File: src/rtl/or_reduce_pipe.sv
// Pipelined FANIN-ary OR reduction of NUM_IN lanes with valid tracking,
// sticky OR accumulator and saturating hit counter.
module or_reduce_pipe #(
    parameter int unsigned NUM_IN = 8,
    parameter int unsigned WIDTH  = 1,
    parameter int unsigned FANIN  = 4,
    parameter int unsigned CNT_W  = 16
) (
    input  logic                    clk,
    input  logic                    reset,
    input  logic                    in_valid,
    input  logic [NUM_IN*WIDTH-1:0] in_data,
    input  logic                    sticky_clr,
    output logic                    out_valid,
    output logic [WIDTH-1:0]        Y,
    output logic                    any_hit,
    output logic [WIDTH-1:0]        sticky,
    output logic [CNT_W-1:0]        hit_cnt
);

    function automatic int unsigned tree_stages(input int unsigned n, input int unsigned f);
        int unsigned s;
        int unsigned span;
        s    = 0;
        span = 1;
        while (span < n) begin
            span = span * f;
            s    = s + 1;
        end
        return (s == 0) ? 1 : s;
    endfunction

    function automatic int unsigned level_nodes(input int unsigned lvl);
        int unsigned c;
        c = NUM_IN;
        for (int unsigned i = 0; i < lvl; i++) c = (c + FANIN - 1) / FANIN;
        return c;
    endfunction

    // Registers of all stages live in one flat array; stage lvl (1-based) starts here.
    function automatic int unsigned level_base(input int unsigned lvl);
        int unsigned b;
        b = 0;
        for (int unsigned i = 1; i < lvl; i++) b = b + level_nodes(i);
        return b;
    endfunction

    localparam int unsigned STAGES = tree_stages(NUM_IN, FANIN);
    localparam int unsigned NODES  = level_base(STAGES + 1);

    logic [WIDTH-1:0]  node [NODES];
    logic [STAGES-1:0] valid_q;

    for (genvar s = 0; s < STAGES; s++) begin : g_stage
        localparam int unsigned N_SRC    = level_nodes(s);
        localparam int unsigned N_DST    = level_nodes(s + 1);
        localparam int unsigned SRC_BASE = level_base(s);
        localparam int unsigned DST_BASE = level_base(s + 1);

        for (genvar j = 0; j < N_DST; j++) begin : g_node
            localparam int unsigned FIRST = j * FANIN;
            localparam int unsigned CHUNK = (N_SRC - FIRST < FANIN) ? (N_SRC - FIRST) : FANIN;

            // Running OR over the chunk; the last chunk of a stage may be short.
            logic [WIDTH-1:0] acc [CHUNK+1];
            assign acc[0] = '0;

            for (genvar k = 0; k < CHUNK; k++) begin : g_term
                if (s == 0) begin : g_leaf
                    assign acc[k+1] = acc[k] | in_data[(FIRST+k)*WIDTH +: WIDTH];
                end else begin : g_inner
                    assign acc[k+1] = acc[k] | node[SRC_BASE + FIRST + k];
                end
            end

            always_ff @(posedge clk) begin
                if (reset) node[DST_BASE + j] <= '0;
                else       node[DST_BASE + j] <= acc[CHUNK];
            end
        end
    end

    if (STAGES == 1) begin : g_valid_one
        always_ff @(posedge clk) begin
            if (reset) valid_q <= '0;
            else       valid_q <= in_valid;
        end
    end else begin : g_valid_many
        always_ff @(posedge clk) begin
            if (reset) valid_q <= '0;
            else       valid_q <= {valid_q[STAGES-2:0], in_valid};
        end
    end

    assign out_valid = valid_q[STAGES-1];
    assign Y         = node[NODES-1];
    assign any_hit   = out_valid & (|Y);

    always_ff @(posedge clk) begin
        if (reset) begin
            sticky  <= '0;
            hit_cnt <= '0;
        end else begin
            sticky <= (sticky_clr ? '0 : sticky) | (out_valid ? Y : '0);
            if (sticky_clr)
                hit_cnt <= any_hit ? CNT_W'(1) : '0;
            else if (any_hit && (hit_cnt != '1))
                hit_cnt <= hit_cnt + CNT_W'(1);
        end
    end

endmodule

File: config.mk
export PLATFORM = asap7
export DESIGN_NAME = or_reduce_pipe
export DESIGN_NICKNAME = d
export VERILOG_FILES = /design/src/rtl/or_reduce_pipe.sv
export SDC_FILE = /design/constraint.sdc
export NUM_CORES = 1
export LEC_CHECK = 0
export BUFFER_PORTS_ARGS = -buffer_cell BUFx2_ASAP7_75t_R
export CELL_PAD_IN_SITES_DETAIL_PLACEMENT = 0
export CELL_PAD_IN_SITES_GLOBAL_PLACEMENT = 1
export CORE_MARGIN = 0.5
export CORE_UTILIZATION = 40
export CORNER = BC
export DETAILED_ROUTE_END_ITERATION = 8
export GPL_TIMING_DRIVEN = 0
export HOLD_SLACK_MARGIN = 2.0
export MAX_ROUTING_LAYER = M5
export PLACE_DENSITY = 0.81
export RECOVER_POWER = 50
export SYNTH_ARGS = -nofsm -noshare
export SYNTH_HDL_FRONTEND = slang
export SYNTH_SLANG_ARGS = --single-unit
File: constraint.sdc
# times in ps, capacitances in fF
create_clock -name clk -period 270 [get_ports clk]
set_input_delay 54 -clock clk [delete_from_list [all_inputs] [get_ports clk]]
set_output_delay 54 -clock clk [all_outputs]
set_load 2 [all_outputs]
==> results of run 1 <==
state kept, by name, summed over array words and instances, names as in the netlist:
register	flops
hit_cnt	16
node	3
sticky	1
valid_q	2
cells by family after synthesis:
group,count (synthesis)
and+or+nand+nor,42
buffers and inverters,25
DFF,22
xor gates and xnor gates,5
AOI/OAI and AO/OA,22
power by group through the flow:
stage | sequential, mW | clock [mW] | combinational (mW)
floorplan | 0.129 | 0 | 0.00738
global placement | 0.129 | 0 | 0.0136
detailed placement | 0.129 | 0 | 0.0136
CTS | 0.124 | 0.0629 | 0.0137
global route | 0.125 | 0.0658 | 0.0142
finish | 0.124 | 0.0610 | 0.0135
how the worst max path moves through the flow:
stage	start	endpoint	cells past startpoint
2_1_floorplan	hit_cnt[3]$_SDFFE_PP0P_	hit_cnt[15]$_SDFFE_PP0P_	5
3_5_place_dp	hit_cnt[3]$_SDFFE_PP0P_	hit_cnt[2]$_SDFFE_PP0P_	5
5_1_grt	node[2]$_SDFF_PP0_	any_hit	4
4_1_cts	node[2]$_SDFF_PP0_	any_hit	4
3_3_place_gp	hit_cnt[3]$_SDFFE_PP0P_	hit_cnt[2]$_SDFFE_PP0P_	5
6_report	node[2]$_SDFF_PP0_	any_hit	4
routing by layer:
metal  vias to the layer above  GRT usage  share of wire
M2                         562      0.142           0.40
M4                          15     0.0228          0.070
M3                          60      0.125           0.48
M1                         451          -              -
M5                           0     0.0314          0.041
M7                           -          -              0
M6                           0          -              0
cells in the final DEF, fill, tap and decap left out, types with 5 or more instances in the layout:
cell type and instances:
BUFx2 35, OA211x2 5, OA21x2 7, AND2x2 8, OAI21x1 5, INVx1 23, OR4x1 10, NOR2x1 5
DFFHQNx1 22
layout make-up:
cell class	instances	share of cell area
Buffer	2	0.0101
Sequential cell	22	0.342
Inverter	23	0.0537
Timing Repair Buffer	31	0.121
Clock buffer	4	0.0179
Multi-Input combinational cell	69	0.387
Tap cell	44	0.0685
worst register-to-register path, delay by kind of cell (launching register included):
family,cells,stage delay [ps]
flip-flops,1,51
AO/OA/AOI/OAI,3,70
AND/OR/NAND/NOR,2,70
stage by stage:
step,util,cells
after floorplan,-,116
after global placement,0.513,191
after detailed placement,0.513,191
after CTS,0.522,195
after global routing,0.522,195
final,0.522,195
==> impl_results.md, run 1 <==
- First-pass DRT Iterations: 4
- WL/cell: around 1.2 um
- Pin count of the biggest net entering global routing: 13
- Vias per cell: approximately 5.6
- Synth unique cells: 25
- CORE AREA: 35.9 um^2
- Worst setup SP type: flip-flop
- Max Buffers Root-to-Sink: 2
- DR WL M3: ~120 um
- Worst-skew pair later-pin latency: roughly 35 ps
- Worst Setup End Kind: primary output
- YS warnings: 1
- DRT Wirelength: approximately 240 um
- Top Ports: 32
- FMAX: about 4800 MHz
- R2r setup slk: between 70 and 80 ps
- Multi-input gate area: ~7.2 um^2
- ANT nets after route: 0
- Tot GR Track Use: 0.0853
- WHS Endpoint: node[2]$_SDFF_PP0_
- Sequential share of power: 0.626
- Die W: between 7 and 8 um
- Sw Ratio: 0.225
- Max-Cap Viols: 0
- Period utilization: 0.775
- Top cells by count, synth: 22 x DFFHQNx1, 22 x INVx1, 10 x OR4x1
- Number of max-slew violations in the final report: 0
- Main combinational cell family by area after synthesis: simple AND/OR/NAND/NOR gates
- Global-route wire length before repair: 420 um
- Relative slew slack: 0.847
- Synthesized flop and latch total: 22
- M2 wire length: approximately 98 um
- Clock-pin transition on the worst setup and hold timing paths: 26 ps
- Syn_nets: 128
- Vias: 1,088
- Setup slack at placement: 72.1 ps
- Post-route worst setup slack: ~61 ps
- Final Skew: roughly 2.7 ps
- Synth async-reset ratio: 0
- Clk root buf: BUFx2
- Critical Path RT: approximately 220 ps
- Critical R2R Capture: hit_cnt[2]$_SDFFE_PP0P_
- Layout area overhead: 26.0%
- Yosys top cell area share: 0.431
- Critical path's top delay family: buffers and inverters
- Share of cells above drive strength 1: 0.437
- Grt ovf: 0
- Final hold vios: 0
- Synthesized instance count: ~120
- Leak: 11.4 nW
- Mapped cell area: around 15 um^2
- Compound-cell area share of the yosys netlist: 0.160
- Comb power frac: 0.068
- Crit path DAT: between 150 and 200 ps
- Buf/Inv on CP: 3
- Maximum VDD drop: 3.33 mV
- Minimum clock period: 209 ps
- GPL Wtd Cong: between 0.5 and 0.6
- Hold Crit Depth: 2
- Die area: a little over 50 um^2
- Sequential cell area: 6.42 um^2
- PnR Total Power: about 0.20 mW
- Outcome: finished, final reports clean
- Iteration-0 DRC Markers: 24
- Hold WC Path Type: in2reg
- Psw: approximately 0.045 mW
- CTS Hold Bufs: 0
- Post-CTS Repair Setup Buffers: 0
- M4 wire length: ~17 um
- CP peak stage delay: 41 ps
- Hold Crit Start: reset
- Critical Path, Cell by Cell: OR2x2 > BUFx4f > INVx1 > BUFx2
- H-tree Lvls: 1
- Reg2reg path depth: 5
- Final instance area: around 19 um^2
- Vias in the first global route: ~1,100
- Post-synth top area cell: DFFHQNx1
- Simple-gate portion of the synthesized area: 0.270
- Final Setup Violations: 0
- Top cells by area, synth: DFFHQNx1 43%, OR4x1 6.9%, INVx1 6.5%
- Seq/Total Area, Yosys: 0.431
- Cts bufs inserted: 3
- CTS tree: done
- RSZ-0062 raised after global routing: false
- Final setup TNS: 0 ps
- Syn_area_per_cell: 0.128 um^2
- Adder-cell share of the synthesized area: 0
- Clock sink count: 22
- Critical path peak fanout: 8
- Fill count: 212
- Rows: 22
- Synth Flop Type: DFFHQNx1
- Cell Int Power: 0.154 mW
- IO Port Bufs: 31
- Fin nets: around 160
- Diode count: 0
- Start of the worst register-to-register path: hit_cnt[3]$_SDFFE_PP0P_
- Clock network power share: 0.307
- Slowest stage cell on the critical path: DFFHQNx1
- Hold_ws: around 26 ps
- P per Cell Area: 10,600 nW/um^2
- Dpl cell area: roughly 18 um^2
- Die Y-Extent: 7.10 um
- Hpwl dp: between 150 and 200 um
- Critical path class: reg2out
- Xor/xnor share of the synthesized area: 0.0578
- Starting density of the core: 0.414
- Post-CTS Resized: 0
- Worst-margin pin slew: roughly 50 ps
- DRC Markers: 0
Note: power is estimated with default switching activity, not from simulation.
==> inputs of run 2 (changes only) <==
--- a/config.mk
+++ b/config.mk
@@ -9,13 +9,13 @@
 export CELL_PAD_IN_SITES_DETAIL_PLACEMENT = 0
 export CELL_PAD_IN_SITES_GLOBAL_PLACEMENT = 1
 export CORE_MARGIN = 0.5
-export CORE_UTILIZATION = 40
+export CORE_UTILIZATION = 36
 export CORNER = BC
 export DETAILED_ROUTE_END_ITERATION = 8
 export GPL_TIMING_DRIVEN = 0
 export HOLD_SLACK_MARGIN = 2.0
 export MAX_ROUTING_LAYER = M5
-export PLACE_DENSITY = 0.81
+export PLACE_DENSITY = 0.77
 export RECOVER_POWER = 50
 export SYNTH_ARGS = -nofsm -noshare
 export SYNTH_HDL_FRONTEND = slang
==> constraint.sdc (replaced) <==
# times in ps, capacitances in fF
create_clock -name clk -period 170 [get_ports clk]
set_input_delay 34 -clock clk [delete_from_list [all_inputs] [get_ports clk]]
set_output_delay 34 -clock clk [all_outputs]
set_load 2 [all_outputs]
==> run 2 against run 1 <==
Effect of this change:
- count of clock-buffer cells in the layout fell by 1
- clock skew increased by 0.42 ps
- final area grew 6.8%
- largest cell class unchanged
- total power increased by 52%
- sequential power increased by 60%
- first-iteration DRC count rose by 4.2%
- die area rose by 9.5%
- highest routed layer unchanged
- global-route usage fell by 0.070 points
- combinational power grew 73%
- the flow now finishes with violations (negative setup slack)
- flip-flop and latch count stayed put
==> impl_results.md, run 2 (synthesis gave the netlist of run 1 again) <==
- Outcome: finished with violations
- Failing checks: negative setup slack
- Period utilization: 1.08
- Final Setup Violations: 14 (+14)
- First-pass DRT Iterations: 2 (-2)
- Hpwl dp: 196 um (+2.6%)
- Final hold vios: 0 (unchanged)
- Rows: 23 (+4.5%)
- Hold WC Path Type: in2reg
- Critical Path RT: 198 ps (-18 ps)
- Die W: 7.43 um (+4.6%)
- Buf/Inv on CP: 0 (-3)
- Tot GR Track Use: 0.0846 (-0.000699)
- Diode count: 0 (unchanged)
- M3 Use GR: 0.133 (+0.00770)
- Hold_ws: 6.80 ps (-19.2 ps)
- GPL Wtd Cong: 0.552 (-3.7%)
- Leak: 13.7 nW (+20%)
- P per Cell Area: 15,100 nW/um^2 (+42%)
- Crit-path most repeated cell: OR4x1
- Dpl cell area: 18.5 um^2 (+0.32%)
- Iteration-0 DRC Markers: 25 (+4.2%)
- Minimum clock period: around 180 ps
- RSZ-0062 raised after global routing: true
- Worst setup SP type: flip-flop
- Cts bufs inserted: 3 (unchanged)
- Vias per cell: 5.47 (-1.9%)
- Die area: 55.2 um^2 (+9.5%)
- Critical Path, Cell by Cell: OR4x1 > OR3x2 > OR4x1 > OR3x1 > AOI21x1
- CORE AREA: 39.6 um^2 (+10%)
- Regs by FF count: hit_cnt: 16 flops, node: 3 flops, valid_q: 2 flops
- Crit path DAT: 212 ps (+57 ps)
- Grt ovf: 0 (unchanged)
- Critical path's top delay family: simple AND/OR/NAND/NOR gates
- Maximum VDD drop: 4.33 mV (+30%)
- R2r setup slk: -14 ps (-88 ps)
- Final core utilization: 0.506 (-0.0156)
- Critical path peak fanout: 8 (unchanged)
- Grt M4 use: 0.0221 (-0.000625)
- Number of max-slew violations in the final report: 0 (unchanged)
- FMAX: 5440 MHz
- Max reg flops: 16 (unchanged)
- Worst Setup End Kind: flip-flop
- Sw Ratio: 0.232 (+0.00697)
- Critical path class: reg2reg
- Clock sink count: 22 (unchanged)
- Post-route worst setup slack: -13.9 ps (-74.6 ps)
- Pin count of the biggest net entering global routing: 12 (-1)
- Clock-pin transition on the worst setup and hold timing paths: 27 ps (about the same)
- Cell Int Power: 0.232 mW (+51%)
- CTS Hold Bufs: 0 (unchanged)
- ANT nets after route: 0 (unchanged)
- Vias in the first global route: 1,178 (+11%)
- Comb power frac: 0.077 (+0.009)
- Crit path from: hit_cnt[6]$_SDFFE_PP0P_
- Worst-skew pair later-pin latency: 35 ps (about the same)
- IO Port Bufs: 31 (unchanged)
- DRC Markers: 0 (unchanged)
- H-tree Lvls: 1 (unchanged)
- Most frequent cells in the layout: 34 x BUFx2, 22 x INVx1, 21 x DFFHQNx1, 14 x BUFx3, 10 x OR4x1
- Max-Cap Viols: 0 (unchanged)
- Max Buffers Root-to-Sink: 2 (unchanged)
- Gr busiest metal: M2
- WL/cell: 1.29 um (+3.7%)
- M2 Usage GRT: 0.136 (-0.00582)
- Slowest stage cell on the critical path: DFFHQNx1
- Largest reg by FF count: hit_cnt
- Relative slew slack: 0.889 (+0.0427)
- Share of cells above drive strength 1: 0.491 (+0.0537)
- Starting density of the core: 0.376 (-0.0381)
- Clk root buf: BUFx2
- Final Skew: 3.08 ps (+0.421 ps)
- Psw: 0.0699 mW (+57%)
- Worst-margin pin slew: 35.4 ps (-13.7 ps)
- Final setup TNS: -96.7 ps (-96.7 ps)
- Setup slack at placement: -25.4 ps (-97.5 ps)
- Vias: 1,144 (+5.1%)
- Top Ports: 32 (unchanged)
- CTS tree: done
- Die Y-Extent: 7.43 um (+4.6%)
- Clock network power share: 0.269 (-0.038)
- Layout area overhead: 34.6%
- DRT Wirelength: 269 um (+11%)
- Hold Crit Start: reset
- Most common cell after layout, fill and taps aside: BUFx2
- Start of the worst register-to-register path: hit_cnt[6]$_SDFFE_PP0P_
- Sequential share of power: 0.654 (+0.028)
- Fill count: 212 (unchanged)
- Fin nets: 177 (+7.9%)
- Final instance area: 20.0 um^2 (+6.8%)
- CP peak stage delay: 42 ps (about the same)
- Global-route wire length before repair: 467 um (+11%)
==> run 2: changes by cell type in the layout (fill, tap and decap cells not counted), sizes merged <==
cell	previous run	this run
BUF	37	49
==> run 2: routing by layer <==
| layer | part of all wire | wire length [um] |
|---|---|---|
| M2 | 0.40 | 107 |
| M5 | 0.033 | 9 |
| M3 | 0.50 | 135 |
| M6 | 0 | 0 |
| M4 | 0.063 | 17 |
| M7 | 0 | 0 |
==> run 2: worst paths after layout <==
check                                           endpoint  cells after the start
worst max-delay path            hit_cnt[15]$_SDFFE_PP0P_                      5
worst min-delay path                  node[2]$_SDFF_PP0_                      2
worst max register to register  hit_cnt[15]$_SDFFE_PP0P_                      5
worst min register to register        node[2]$_SDFF_PP0_                      1
==> run 2: per-stage QoR <==
step                      cells  total power [mW]
final                       209             0.302
after global routing        209             0.310
after CTS                   208             0.304
after detailed placement    193             0.227
after global placement      193             0.227
after floorplan             116             0.217
==> run 2: repair_timing <==
item / CTS / global route
pin swaps: 11 / 8
setup buffers: 12 / 2
endpoints found under the setup margin: 17 / 16
gates resized for setup: 5 / 2
==> run 2: layout make-up <==
cell class              instances  area [um^2]  share of cell area
multi-input cells              69         7.33               0.366
flip-flops and latches         22         6.43               0.321
repair buffers                 45         3.56               0.178
well taps                      46         1.34              0.0670
inverters                      23         1.06              0.0532
clock buffers                   3        0.219              0.0109
plain buffers                   1       0.0729             0.00364
==> run 2: power by group through the flow <==
stage,Combinational [mW],Sequential (mW),Clock [mW]
after floorplan,0.0117,0.205,0
after global placement,0.0216,0.205,0
after detailed placement,0.0218,0.205,0
after CTS,0.0236,0.197,0.0825
after global routing,0.0244,0.198,0.0880
final,0.0233,0.198,0.0813
==> inputs of run 3 (changes only) <==
--- a/config.mk
+++ b/config.mk
@@ -8,6 +8,7 @@
 export BUFFER_PORTS_ARGS = -buffer_cell BUFx2_ASAP7_75t_R
 export CELL_PAD_IN_SITES_DETAIL_PLACEMENT = 0
 export CELL_PAD_IN_SITES_GLOBAL_PLACEMENT = 1
+export CORE_ASPECT_RATIO = 1.25
 export CORE_MARGIN = 0.5
 export CORE_UTILIZATION = 36
 export CORNER = BC
==> run 3 against run 2 <==
Effect of this change:
- the flow still finishes with violations (negative setup slack)
- final cell count grew 3.3%
- non-clock buffer count is the same
- worst setup slack lost 2.3 ps
==> impl_results.md, run 3 (synthesis gave the netlist of run 1 again) <==
- Outcome: finished with violations
- Failing checks: negative setup slack
- Most common cell after layout, fill and taps aside: BUFx2
- Max-Cap Viols: 0 (unchanged)
- CORE AREA: 39.8 um^2 (+0.59%)
- Final hold vios: 0 (unchanged)
- Hold WC Path Type: in2reg
- Crit path DAT: 215 ps (+3 ps)
- Relative slew slack: 0.888 (-0.00101)
- Top Ports: 32 (unchanged)
- Critical Path, Cell by Cell: OR3x2 > OR3x2 > OR4x1 > OR3x1 > AOI21x1
- Hold_ws: 5.44 ps (-1.36 ps)
- Slowest stage cell on the critical path: DFFHQNx1
- Fin nets: 177 (unchanged)
- Worst Setup End Kind: flip-flop
- Hpwl dp: 206 um (+5.1%)
- Max Buffers Root-to-Sink: 2 (unchanged)
- Pin count of the biggest net entering global routing: 13 (+1)
- Minimum clock period: 186 ps (+2.25 ps)
- First-pass DRT Iterations: 2 (unchanged)
- Critical path's top delay family: simple AND/OR/NAND/NOR gates
- Regs by FF count: hit_cnt: 16 flops, node: 3 flops, valid_q: 2 flops
- Vias in the first global route: 1,140 (-3.2%)
- Critical Path RT: 199 ps (about the same)
- Vias per cell: 5.24 (-4.3%)
- Dpl cell area: 18.6 um^2 (+0.95%)
- Max reg flops: 16 (unchanged)
- Sequential cell area: 6.43 um^2 (unchanged)
- GPL Wtd Cong: 0.568 (+2.9%)
- Maximum VDD drop: 6.95 mV (+60%)
- Diode count: 0 (unchanged)
- Vias: 1,131 (-1.1%)
- Fill count: 240 (+13%)
- Share of cells above drive strength 1: 0.494 (+0.00310)
- Leak: 13.6 nW (-0.80%)
- Die area: 55.2 um^2 (+0.13%)
- FMAX: 5370 MHz (-1.2%)
- Critical path class: reg2reg
- CTS tree: done
- Worst-skew pair later-pin latency: 35 ps (about the same)
- Global-route wire length before repair: 460 um (-1.5%)
- Multi-input gate area: 7.28 um^2 (-0.80%)
- Starting density of the core: 0.374 (-0.00220)
- ANT nets after route: 0 (unchanged)
- Period utilization: 1.09 (+0.0132)
- Tot GR Track Use: 0.0854 (+0.000825)
- DRC Markers: 0 (unchanged)
- Most frequent cells in the layout: 35 x BUFx2, 22 x INVx1, 21 x DFFHQNx1, 13 x BUFx3, 10 x OR4x1
- Clk root buf: BUFx2
- Rows: 26 (+13%)
- Critical path peak fanout: 8 (unchanged)
- Grt ovf: 0 (unchanged)
- CP peak stage delay: 42 ps (about the same)
- Clock sink count: 22 (unchanged)
- Worst setup SP type: flip-flop
- Final Skew: 2.51 ps (-0.574 ps)
- Cts bufs inserted: 3 (unchanged)
- Setup slack at placement: -25.9 ps (-0.512 ps)
- CTS Hold Bufs: 0 (unchanged)
- Buf/Inv on CP: 0 (unchanged)
- Die Y-Extent: 8.19 um (+10%)
- Iteration-0 DRC Markers: 1 (-96%)
- P per Cell Area: 15,900 nW/um^2 (+5.3%)
- Die W: 6.75 um (-9.1%)
- Number of max-slew violations in the final report: 0 (unchanged)
- H-tree Lvls: 1 (unchanged)
- DRT Wirelength: 271 um (+0.74%)
- Final Setup Violations: 15 (+1)
- Worst-margin pin slew: 35.7 ps (+0.325 ps)
- Crit-path most repeated cell: OR3x2
- Final instance area: 20.2 um^2 (+1.0%)
- Post-route worst setup slack: -16.1 ps (-2.25 ps)
- IO Port Bufs: 31 (unchanged)
- WL/cell: 1.25 um (-2.5%)
- Clock-pin transition on the worst setup and hold timing paths: 28 ps (about the same)
- Largest reg by FF count: hit_cnt
- Layout area overhead: 36.0%
- RSZ-0062 raised after global routing: true
==> run 3: power by group <==
part / leakage, nW / switching [mW] / total, mW / internal, mW
combinational: 9.76 / 0.0114 / 0.0239 / 0.0125
clock: 0.217 / 0.0618 / 0.100 / 0.0382
sequential: 3.63 / 0.00152 / 0.197 / 0.196
total: 13.6 / 0.0747 / 0.321 / 0.247
==> run 3: path summary, 6_finish.rpt <==
path                                   end  slack (ps)  cells after the start               startpoint
setup / recovery  hit_cnt[15]$_SDFFE_PP0P_         -16                      5  hit_cnt[2]$_SDFFE_PP0P_
hold / removal          node[2]$_SDFF_PP0_           5                      2                    reset
setup reg to reg  hit_cnt[15]$_SDFFE_PP0P_         -16                      5  hit_cnt[2]$_SDFFE_PP0P_
hold reg to reg         node[2]$_SDFF_PP0_          33                      1       node[0]$_SDFF_PP0_
==> run 3: final cells by class <==
class,instances,share of cell area
multi-input combinational,69,0.360
clock buffer,4,0.0166
timing repair buffer,45,0.175
tap,52,0.0750
buffer,1,0.00360
inverter,23,0.0519
sequential,22,0.318
==> run 3: routing by layer <==
| metal | share of wire | vias to the layer above | track usage | wire length, um |
|---|---|---|---|---|
| M1 | - | 478 | - | - |
| M7 | 0 | - | - | 0 |
| M2 | 0.38 | 590 | 0.135 | 102 |
| M5 | 0.044 | 0 | 0.0297 | 12 |
| M6 | 0 | 0 | - | 0 |
| M4 | 0.041 | 17 | 0.0158 | 11 |
| M3 | 0.54 | 46 | 0.138 | 145 |
==> run 3: per-stage QoR <==
step | cells | util | power, mW | setup TNS [ps]
global placement | 199 | 0.468 | 0.227 | -317
finish | 216 | 0.508 | 0.321 | -123
global route | 216 | 0.508 | 0.329 | -189
detailed placement | 199 | 0.468 | 0.227 | -309
CTS | 213 | 0.503 | 0.322 | -114
floorplan | 116 | - | 0.217 | -170
==> run 3: timing repair <==
item / in CTS / in global routing
endpoints found under the setup margin: 17 / 16
setup buffers: 11 / 3
resized for setup: 4 / 0
pin swaps: 11 / 2
